==> src/rtl/mem_port_arbiter.sv <==
// Arbiter sharing one single-port memory between the fetch stage (read-only)
// and the memory stage (read/write). Data wins ties unless fetch has lost
// STARVE_MAX consecutive contested arbitrations.
//
// state  | meaning
// IDLE   | arbitrate between if_req_i and d_req_i, latch winner's request
// ACCESS | drive memory from latched request for MEM_LAT cycles
// DONE   | one-cycle ack to the granted requester, no arbitration
`timescale 1ns/1ps
module mem_port_arbiter #(
  parameter int ADDR_W     = 32,
  parameter int DATA_W     = 32,
  parameter int MEM_LAT    = 1,
  parameter int STARVE_MAX = 4
) (
  input  logic                clk_i,
  input  logic                rst_i,
  input  logic                if_req_i,
  input  logic [ADDR_W-1:0]   if_addr_i,
  output logic                if_ack_o,
  output logic [DATA_W-1:0]   if_rdata_o,
  input  logic                d_req_i,
  input  logic                d_we_i,
  input  logic [ADDR_W-1:0]   d_addr_i,
  input  logic [DATA_W-1:0]   d_wdata_i,
  input  logic [DATA_W/8-1:0] d_be_i,
  output logic                d_ack_o,
  output logic [DATA_W-1:0]   d_rdata_o,
  output logic [ADDR_W-1:0]   mem_addr_o,
  output logic                mem_re_o,
  output logic                mem_we_o,
  output logic [DATA_W-1:0]   mem_wdata_o,
  output logic [DATA_W/8-1:0] mem_be_o,
  input  logic [DATA_W-1:0]   mem_rdata_i,
  output logic                busy_o
);

  localparam int BE_W  = DATA_W / 8;
  localparam int LAT_W = (MEM_LAT > 1) ? $clog2(MEM_LAT) : 1;
  localparam int CNT_W = $clog2(STARVE_MAX + 1);

  typedef enum logic [1:0] {
    IDLE   = 2'd0,
    ACCESS = 2'd1,
    DONE   = 2'd2
  } state_t;

  state_t            state_q, state_d;
  logic              gnt_data_q, gnt_data_d;
  logic              we_q, we_d;
  logic [ADDR_W-1:0] addr_q, addr_d;
  logic [DATA_W-1:0] wdata_q, wdata_d;
  logic [BE_W-1:0]   be_q, be_d;
  logic [LAT_W-1:0]  lat_q, lat_d;
  logic [CNT_W-1:0]  starve_q, starve_d;
  logic [DATA_W-1:0] if_rdata_q, if_rdata_d;
  logic [DATA_W-1:0] d_rdata_q, d_rdata_d;
  logic              fetch_win;
  logic              starved;

  assign starved = (starve_q == CNT_W'(STARVE_MAX));

  // State and datapath registers with synchronous reset.
  always_ff @(posedge clk_i) begin
    if (rst_i) begin
      state_q    <= IDLE;
      gnt_data_q <= 1'b0;
      we_q       <= 1'b0;
      addr_q     <= '0;
      wdata_q    <= '0;
      be_q       <= '0;
      lat_q      <= '0;
      starve_q   <= '0;
      if_rdata_q <= '0;
      d_rdata_q  <= '0;
    end else begin
      state_q    <= state_d;
      gnt_data_q <= gnt_data_d;
      we_q       <= we_d;
      addr_q     <= addr_d;
      wdata_q    <= wdata_d;
      be_q       <= be_d;
      lat_q      <= lat_d;
      starve_q   <= starve_d;
      if_rdata_q <= if_rdata_d;
      d_rdata_q  <= d_rdata_d;
    end
  end

  // Next-state, arbitration and memory/ack output decode.
  always_comb begin
    state_d     = state_q;
    gnt_data_d  = gnt_data_q;
    we_d        = we_q;
    addr_d      = addr_q;
    wdata_d     = wdata_q;
    be_d        = be_q;
    lat_d       = lat_q;
    starve_d    = starve_q;
    if_rdata_d  = if_rdata_q;
    d_rdata_d   = d_rdata_q;
    fetch_win   = 1'b0;
    if_ack_o    = 1'b0;
    d_ack_o     = 1'b0;
    mem_addr_o  = '0;
    mem_wdata_o = '0;
    mem_be_o    = '0;
    mem_re_o    = 1'b0;
    mem_we_o    = 1'b0;

    case (state_q)
      IDLE: begin
        if (if_req_i || d_req_i) begin
          fetch_win = if_req_i && (!d_req_i || starved);
          if (fetch_win) begin
            gnt_data_d = 1'b0;
            we_d       = 1'b0;
            addr_d     = if_addr_i;
            wdata_d    = '0;
            be_d       = '1;
            starve_d   = '0;
          end else begin
            gnt_data_d = 1'b1;
            we_d       = d_we_i;
            addr_d     = d_addr_i;
            wdata_d    = d_wdata_i;
            be_d       = d_be_i;
            // Only a contested data win counts against fetch.
            if (if_req_i && !starved) starve_d = starve_q + CNT_W'(1);
          end
          lat_d   = '0;
          state_d = ACCESS;
        end
      end
      ACCESS: begin
        mem_addr_o  = addr_q;
        mem_wdata_o = wdata_q;
        mem_be_o    = be_q;
        mem_re_o    = !we_q;
        // A single write strobe per access, regardless of MEM_LAT.
        mem_we_o    = we_q && (lat_q == '0);
        lat_d       = lat_q + LAT_W'(1);
        if (lat_q == LAT_W'(MEM_LAT - 1)) begin
          if (!we_q) begin
            if (gnt_data_q) d_rdata_d  = mem_rdata_i;
            else            if_rdata_d = mem_rdata_i;
          end
          state_d = DONE;
        end
      end
      DONE: begin
        if_ack_o = !gnt_data_q;
        d_ack_o  = gnt_data_q;
        state_d  = IDLE;
      end
      default: state_d = IDLE;
    endcase
  end

  assign if_rdata_o = if_rdata_q;
  assign d_rdata_o  = d_rdata_q;
  assign busy_o     = (state_q != IDLE);

endmodule
==> config.mk <==
export PLATFORM = ihp-sg13g2
export DESIGN_NAME = mem_port_arbiter
export DESIGN_NICKNAME = d
export VERILOG_FILES = /design/src/rtl/mem_port_arbiter.sv
export SDC_FILE = /design/constraint.sdc
export NUM_CORES = 1
export LEC_CHECK = 0
export BUFFER_PORTS_ARGS = -buffer_cell sg13g2_buf_4
export CORE_ASPECT_RATIO = 1.2
export CORE_MARGIN = 20
export CORE_UTILIZATION = 45
export DETAILED_ROUTE_END_ITERATION = 10
export PLACE_DENSITY_LB_ADDON = 0.08
export SETUP_SLACK_MARGIN = 0.4
export SYNTH_ARGS = -nofsm -noshare
export SYNTH_HDL_FRONTEND = slang
export SYNTH_SLANG_ARGS = --single-unit
==> constraint.sdc <==
create_clock -name clk_i -period 1.3 [get_ports clk_i]
set_input_delay 0.13 -clock clk_i [delete_from_list [all_inputs] [get_ports clk_i]]
set_output_delay 0.13 -clock clk_i [all_outputs]
set_load 0.02 [all_outputs]
# --- Word level (Yosys, flattened, before mapping) ---
# Cells that the tools add are included.
word_totals:
  elab_cells: 58
  register_bits: 140
  input_bits: 137
  output_inout_bits: 137
op_classes:
  mux: 19
  n_reduce_logical: 19
  add_sub_neg: 2
  bitwise_logic: 3
  n_eq_ne: 5
op_table:
  columns: ["operator", "n"]
  rows:
  - ["$mux W32", 4]
  - ["$mux W4", 2]
  - ["$reduce_and A4 Y1", 2]
  - ["$mux W1", 7]
  - ["$mux W3", 2]
  - ["$reduce_and A2 Y1", 3]
  - ["$reduce_bool A2 Y1", 3]
  - ["$logic_not A1 Y1", 4]
  - ["$mux W2", 2]
  - ["$ne A2 B2 Y1 const B", 2]
  - ["$pmux W2 S2", 1]
  - ["$add A3 B1 Y3 const B", 1]
  - ["$eq A3 B3 Y1 const B", 1]
  - ["$logic_and A1 B1 Y1", 3]
  - ["$not A1 Y1", 3]
  - ["$reduce_and A3 Y1", 1]
  - ["$eq A2 B1 Y1 const B", 1]
  - ["$eq A2 B2 Y1 const B", 1]
  - ["$logic_not A2 Y1", 1]
  - ["$logic_or A1 B1 Y1", 2]
  - ["$pmux W1 S2", 1]
  - ["$add A1 B1 Y1 const B", 1]

# --- Longest topological paths before layout ---
# Gate-level depths: netlist of the first run.
logic_depth:
  word_depth: 5
  ltp_mapped: 8
  mapped_depth_nobuf: 5

# --- Worst setup path before layout of the first run ---
# OpenSTA, ideal clock, no wires.
synth_path:
  path_kind: "register -> register"
  start: "register starve_q[0]"
  end: "register addr_q[10]"
  n_path_buf: 3
  arrival_time_ns: 0.977
  path_slack_ns: 0.204
  stages_incl_launch_ff: 8
  t_required_ns: 1.181
  setup_ns: 0.119
  synth_period_minus_slack_ns: 1.096
  cell_sequence: "dfrbpq_1 -> buf_2 -> nand2b_1 -> o21ai_1 -> buf_4 -> buf_2 -> mux2_1 -> a21o_1"
synth_between:
  elab_chain_cells: 4
synth_rtl:
  columns: ["element", "line", "text"]
  rows:
  - ["start: declaration", "55", "logic [CNT_W-1:0] starve_q, starve_d;"]
  - ["start signal: assignment", "84", "starve_q <= starve_d;"]
  - ["$eq A3 B3 Y1", "61", "assign starved = (starve_q == CNT_W'(STARVE_MAX));"]
  - ["$logic_or A1 B1 Y1", "114", "fetch_win = if_req_i && (!d_req_i || starved);"]
  - ["$logic_and A1 B1 Y1", "114", null]
  - ["$mux W32", "115", "if (fetch_win) begin"]
  - ["end signal: assignment", "80", "addr_q <= addr_d;"]
  - ["end: declaration", "51", "logic [ADDR_W-1:0] addr_q, addr_d;"]
# Every way passes these cells.
# A chain may end at the register's enable or synchronous reset.

# --- Final worst setup path of the first run ---
layout_path:
  start: "register state_q[0]"
  end: "register addr_q[1]"
layout_between:
  elab_chain_cells: 2
layout_rtl:
  columns: ["element", "line", "text"]
  rows:
  - ["start: declaration", "48", "state_t state_q, state_d;"]
  - ["start signal: assignment", "77", "state_q <= state_d;"]
  - ["$logic_not A2 Y1", "111", "case (state_q)"]
  - ["$reduce_and A2 Y1 (no line)", null, null]
# Every way passes these cells.

==> reports/metrics.cfg, run 1 <==
[global_route]
grt_pass1_vias=7642
grt_overflow=0
grt_usage_pct=13.5
grt_max_degree=17
grt_use_metal4_pct=0.816
grt_use_metal3_pct=18.2
grt_pass1_wl_um=62200
top_usage_layer=Metal2
grt_antenna_before_repair=0
use_metal2_pct=37.3

[timing]
worstMarginPinSlew_ns=0.296
finClkSkew_ns=0.00779
setup_violations=58
drv_slew=0
drv_fanout=1
post-route-min-period_ns=1.37
clock.fmax_mhz=728
hold_slack_ns=0.0425
slew_headroom_pct=88.2
hold_viol_final=0
post-route-period-util_pct=106
rsz0062_at_grt=yes
setup_slack_ns=-0.0745

[placement]
port_buffers=273
dp_hpwl_um=24400
place_congestion=0.617
post-place-cells=1148

[synth]
ys.flop_type=dfrbpq_1
synth_top_cell_area_share_pct=57.0
synthesis.area_um2=12000
yosysTopAreaCell=dfrbpq_1
synth_area_per_cell_um2=16.8
ys_top_cells_by_area=dfrbpq_1, nand2_1, and2_1, a21oi_1, mux2_1
synth-seq-cells=140
synth_cell_types=26
ys_seq_area_share_pct=57.0
synth_most_common_cell=nand2_1
synthCells=714
synth_common_cells=nand2_1, dfrbpq_1, and2_1
yosys_warnings=1

[critical_path]
cpMaxStageDelayCell=dfrbpq_2
cp_slowest_stage_delay_ns=0.19
cp-end-kind=flop
critical_path_class=flop to flop
cp.arrival_ns=1.62
cp_top_family=buffers and inverters
path_cells=buf_8 > buf_8 > nor2_2 > buf_2 > inv_4 > nor3_2 > buf_1 > buf_2 > buf_4 > a21o_1
cp.required_ns=1.54
critPathBufInv=7
worst_setup_path_start_kind=flop
startpoint=state_q[0]
reg2reg_from=state_q[0]
crit_fanout=8

[clocking]
cts_tree=done
h-tree-depth=5
clkTransAtPathRegs_ns=0.03
cts-buffers-inserted=49
clkLatencyLatePin_ns=0.37
numClockSinks=140
cts_root_buffer=buf_8
cts_buffer_depth=3

[outcome]
violations=max-fanout violations, negative setup slack
status=complete, but fails checks

[drt]
post-route-drc-count=0
vias_per_cell=6.11
wire_per_inst_um=39.0
drt_pass1_iterations=5
wl_um=52200
drtAntennaViolNets=0
drt_iter0_markers=807
vias=8167

[worst_hold_path]
hp-start=d_req_i
min-delay-path-class=input port to flop

[floorplanning]
die_x_um=189
start_util_pct=46.5
core_um2=25900
num_rows=46
chipHeight_um=219
tap_cells=0
ioPinCount=274
die_area_um2=41500

[final_layout]
nets=1463
diodes=0
utilization_pct=95.1
drive_gt1_share_pct=52.3
area_growth_pct=105
fin_cells=1337
fillers=418

[job]
cap_violations=0

[power_and_ir_drop]
leakagePower_nw=478
worst_ir_drop_vdd_mv=13.6
powerDensity_nw_per_um2=587
total_power_mw=14.4

==> power by group <==
group / switching [mW] / total (mW) / internal (mW)
Clock: 1.77 / 5.46 / 3.69
Sequential: 0.155 / 6.37 / 6.22
Combinational: 1.08 / 2.62 / 1.54
Total: 3.01 / 14.4 / 11.4
==> metal layers <==
metal | share of wire, % | wire length [µm] | vias to the layer above
Metal5 | 0.015 | 8 | -
Metal4 | 9.7 | 5030 | 4
Metal3 | 36 | 18900 | 558
Metal2 | 54 | 28200 | 4079
Metal1 | - | - | 3526
==> state kept, by name (all words and copies together) (netlist names), 2 cells and up <==
register / count
addr_q: 32
d_rdata_o: 32
if_rdata_o: 32
wdata_q: 32
be_q: 4
starve_q: 3
state_q: 2
==> kinds of logic (layout without fill, tap and decap cells) <==
kind of cell	count (synthesis)	after routing	share of synthesized area (%)
other cells	1	140	0.0604
flops	140	140	57.0
buf+inv	90	574	5.36
compound gates	137	137	11.3
mux	32	32	4.83
xor+xnor	1	1	0.121
simple gates	313	313	21.3
==> cell usage in the layout, fill, tap and decap left out <==
cell	count
a21o_1	32
a21oi_1	3
a21oi_2	66
and2_1	76
and2_2	26
and3_2	1
buf_1	33
buf_16	71
buf_2	12
buf_4	206
buf_8	133
dfrbpq_1	137
dfrbpq_2	3
dlygate4sd3_1	72
inv_1	46
inv_4	1
mux2_1	32
nand2_1	4
nand2_2	163
nand2b_1	7
nand3_1	1
nand3b_1	2
nand4_1	3
nor2_1	5
nor2_2	4
nor2b_1	5
nor2b_2	2
nor3_1	1
nor3_2	10
nor4_2	1
o21ai_1	36
or2_1	2
tiehi	140
xnor2_1	1
==> worst paths after layout <==
check / endpoint / cells after the start / slack (ns)
setup / recovery: addr_q[1] / 10 / -0.07
hold / removal: starve_q[2] / 4 / 0.04
setup reg to reg: addr_q[1] / 10 / -0.07
hold reg to reg: wdata_q[1] / 2 / 0.28
==> through the flow <==
| step | setup slack (ns) | setup TNS, ns | cell area [µm²] |
|---|---|---|---|
| after floorplan | 0.266 | 0 | 13600 |
| after global placement | 0.0975 | 0 | 17500 |
| after detailed placement | 0.0768 | 0 | 17500 |
| after CTS | 0.0259 | 0 | 23400 |
| after global routing | -0.139 | -9.07 | 24600 |
| final | -0.0745 | -1.58 | 24600 |
==> cell type report <==
| cell class | count | area, µm² | share of cell area, % |
|---|---|---|---|
| Clock buffer | 50 | 1510 | 6.14 |
| Clock inverter | 12 | 65.3 | 0.265 |
| Inverter | 35 | 196 | 0.796 |
| Multi-Input combinational cell | 483 | 5600 | 22.7 |
| Sequential cell | 140 | 6860 | 27.9 |
| Tie cell | 140 | 1020 | 4.13 |
| Timing Repair Buffer | 477 | 9360 | 38.0 |
==> worst reg2reg max path, delay by kind of cell, from the launching register on <==
family                 cells  stage delay [ns]
buffers and inverters      7             0.67
AND/OR/NAND/NOR            2             0.26
flip-flops                 1             0.19
AO/OA/AOI/OAI              1             0.13
==> what timing repair did <==
| item | 4_1_cts | 5_1_grt |
|---|---|---|
| setup buffers | 40 | 15 |
| hold endpoints to repair | 104 | 0 |
| gates resized for setup | 340 | 164 |
| pin swaps | 53 | 55 |
| setup endpoints to repair | 208 | 212 |
| hold buffers | 72 | 0 |
Note: power is estimated with default switching activity, not from simulation.
==> run 2, diff against run 1 <==
--- a/config.mk
+++ b/config.mk
@@ -5,6 +5,7 @@
 export SDC_FILE = /design/constraint.sdc
 export NUM_CORES = 1
 export LEC_CHECK = 0
+export ABC_AREA = 1
 export BUFFER_PORTS_ARGS = -buffer_cell sg13g2_buf_4
 export CORE_ASPECT_RATIO = 1.2
 export CORE_MARGIN = 20
==> constraint.sdc (replaced) <==
create_clock -name clk_i -period 1.4 [get_ports clk_i]
set_input_delay 0.14 -clock clk_i [delete_from_list [all_inputs] [get_ports clk_i]]
set_output_delay 0.14 -clock clk_i [all_outputs]
set_load 0.02 [all_outputs]
==> run 2 against run 1 <==
The run ends with max-fanout violations unresolved. Register-to-register slack better by 0.17 ns. Setup slack better by 0.17 ns. Global-route usage decreased by 2.0 points. Largest cell class unchanged.
==> reports/metrics.cfg, run 2 <==
[power_and_ir_drop]
worst_ir_drop_vdd_mv=7.37  ; -46%
p_seq_share_pct=44.3  ; +0.2 points
switchingPower_mw=2.83  ; -6.0%
clkPwrFrac_pct=37.0  ; -0.8 points
sw_frac_of_total_pct=20.9  ; +0.058 points
leakagePower_nw=508  ; +6.4%
powerDensity_nw_per_um2=559  ; -4.8%
internal_power_mw=10.7  ; -6.3%
pwr-share-comb_pct=18.7  ; +0.6 points

[drt]
wl_um=46500  ; -11%
wire_per_inst_um=32.2  ; -17%
vias=7920  ; -3.0%
vias_per_cell=5.48  ; -10%
drtAntennaViolNets=0  ; unchanged
drt_iter0_markers=475  ; -41%
post-route-drc-count=0  ; unchanged
drt_pass1_iterations=4  ; -1

[job]
cap_violations=0  ; unchanged

[timing]
finClkSkew_ns=0.0134  ; +0.00556 ns
drv_fanout=1  ; unchanged
rsz0062_at_grt=yes
hold_viol_final=0  ; unchanged
drv_slew=0  ; unchanged
setup_violations=0  ; -100%
hold_slack_ns=0.0260  ; -0.0165 ns
fin_tns_setup_ns=0  ; +1.58 ns
clock.fmax_mhz=767  ; +5.4%
post-route-min-period_ns=1.30  ; -0.0705 ns
worstMarginPinSlew_ns=0.230  ; -0.0656 ns
slew_headroom_pct=90.8  ; +2.6 points
post-route-period-util_pct=93.1  ; -13 points

[final_layout]
nets=1572  ; +7.5%
drive_gt1_share_pct=45.3  ; -7.0 points
diodes=0  ; unchanged
area_growth_pct=97.0
regArea_um2=6860  ; about the same
multi_input_area_um2=5450  ; -2.7%
final_cell_mix=buf_4, tiehi, dfrbpq_1
layout.cells.most_common=buf_4
fin_cells=1445  ; +8.1%
fillers=639  ; +53%

[critical_path]
cp.required_ns=1.61  ; +0.07 ns
crit_fanout=6  ; -2
cp.arrival_ns=1.51  ; -0.11 ns
r2r_cells=10  ; unchanged
worst_setup_path_start_kind=flop
regToRegSetupSlack_ns=0.1  ; +0.17 ns
critical_path_class=flop to flop
r2r-end=wdata_q[12]
reg2reg_from=state_q[0]
cp-end-kind=flop

[synth]
synth_compound_area_share_pct=3.50  ; -7.8 points
synth_cell_types=22  ; -15%
synth_common_cells=nand2_1, dfrbpq_1, nor2_1
synth-seq-cells=140  ; unchanged
synth_comb_area_leader=simple AND/OR/NAND/NOR gates
yosys_warnings=1  ; unchanged
synth_top_cell_area_share_pct=55.7  ; -1.3 points
synth-xor-area-share_pct=0.236  ; +0.12 points
yosysTopAreaCell=dfrbpq_1
ys.flop_type=dfrbpq_1
synthCells=803  ; +12%
synthesis.area_um2=12300  ; +2.3%
ys_seq_area_share_pct=55.7  ; -1.3 points
synthMuxAreaShare_pct=0  ; -4.8 points
ys_top_cells_by_area=dfrbpq_1, nand2_1, nor2_1, nor2b_1, nor3_1
synth_most_common_cell=nand2_1
yosys.area_share.simple_pct=32.8  ; +12 points
synth_area_per_cell_um2=15.3  ; -9.0%

[clocking]
h-tree-depth=5  ; unchanged
cts_tree=done
numClockSinks=140  ; unchanged
clkLatencyLatePin_ns=0.37  ; about the same
cts-buffers-inserted=49  ; unchanged
cts_buffer_depth=3  ; unchanged
cts_root_buffer=buf_8
clkTransAtPathRegs_ns=0.03  ; about the same

[global_route]
grt_max_degree=17  ; unchanged
grt_pass1_vias=7546  ; -1.3%
grt_antenna_before_repair=0  ; unchanged
grt_pass1_wl_um=54400  ; -12%
grt_overflow=0  ; unchanged
grt_usage_pct=11.5  ; -2.0 points

[floorplanning]
chipHeight_um=221  ; +0.94%
num_rows=47  ; +2.2%
core_um2=26800  ; +3.5%
die_area_um2=42200  ; +1.9%
start_util_pct=45.9  ; -0.52 points
die_x_um=191  ; +0.91%
tap_cells=0  ; unchanged
ioPinCount=274  ; unchanged

[outcome]
status=complete, but fails checks
violations=max-fanout violations

[worst_hold_path]
min_to=addr_q[31]
hp-start=d_addr_i[31]
min-delay-path-class=input port to flop
holdPathStages=4  ; unchanged

[placement]
dp_hpwl_um=24800  ; +1.6%
post-place-cells=1247  ; +8.6%
port_buffers=273  ; unchanged
place_congestion=0.608  ; -1.4%

[run 2: cell families after synthesis]
family	count (synthesis)
simple gates	505
flops	140
buf+inv	108
compound gates	47
xor+xnor	2
other cells	1
[run 2: through the flow]
step	instance area, µm²	util (%)	setup WS, ns	total power [mW]
after floorplan	13300	-	0.414	6.68
after global placement	17300	64.6	0.132	7.30
after detailed placement	17300	64.6	0.120	7.32
after CTS	22400	83.6	0.174	12.8
after global routing	24200	90.5	0.0146	13.9
final	24200	90.5	0.0959	13.5
[run 2: timing repair]
action | CTS | global route
endpoints found under the setup margin | 199 | 211
setup buffers | 53 | 14
resized for setup | 301 | 216
pin swaps | 26 | 42
endpoints found under the hold margin | 102 | 0
hold buffers | 70 | 0
[run 2: final cells by class]
| type | instances | area share, % |
|---|---|---|
| clock buffers | 49 | 6.21 |
| clock inverters | 12 | 0.269 |
| inverters | 53 | 1.35 |
| multi-input cells | 554 | 22.5 |
| flip-flops and latches | 140 | 28.3 |
| tie cells | 140 | 4.19 |
| repair buffers | 497 | 37.2 |
[run 2: how the worst max path moves through the flow]
stage | depth (start not counted) | endpoint | from
2_1_floorplan | 7 | wdata_q[10] | state_q[0]
3_3_place_gp | 7 | addr_q[31] | state_q[0]
3_5_place_dp | 8 | wdata_q[30] | if_req_i
4_1_cts | 7 | mem_wdata_o[25] | state_q[1]
5_1_grt | 10 | wdata_q[1] | state_q[0]
6_report | 10 | wdata_q[12] | state_q[0]
[run 2: power groups by stage]
stage	clock [mW]	sequential [mW]	combinational [mW]
final	5.02	6.00	2.53
after global routing	5.22	6.02	2.65
after detailed placement	0	6.00	1.32
after global placement	0	5.99	1.31
after floorplan	0	6.05	0.632
after CTS	4.91	5.96	1.96
[run 2: per-layer routing]
metal   part of all wire, %  wire length, µm  GRT usage [%]  up-vias
Metal5               0.0021                1              0        -
Metal4                  5.9             2740          0.525        2
Metal3                   39            18300           17.3      338
Metal2                   55            25400           29.8     3799
Metal1                    -                -              -     3781
[run 2: critical path: stages, from the launching register on]
cell      delay, ns
dfrbpq_2       0.19
buf_8          0.08
buf_8          0.07
nor2_2         0.08
o21ai_1        0.14
nor2_2         0.10
nand2_2        0.07
buf_8          0.11
buf_16         0.08
buf_8          0.07
o21ai_1        0.16
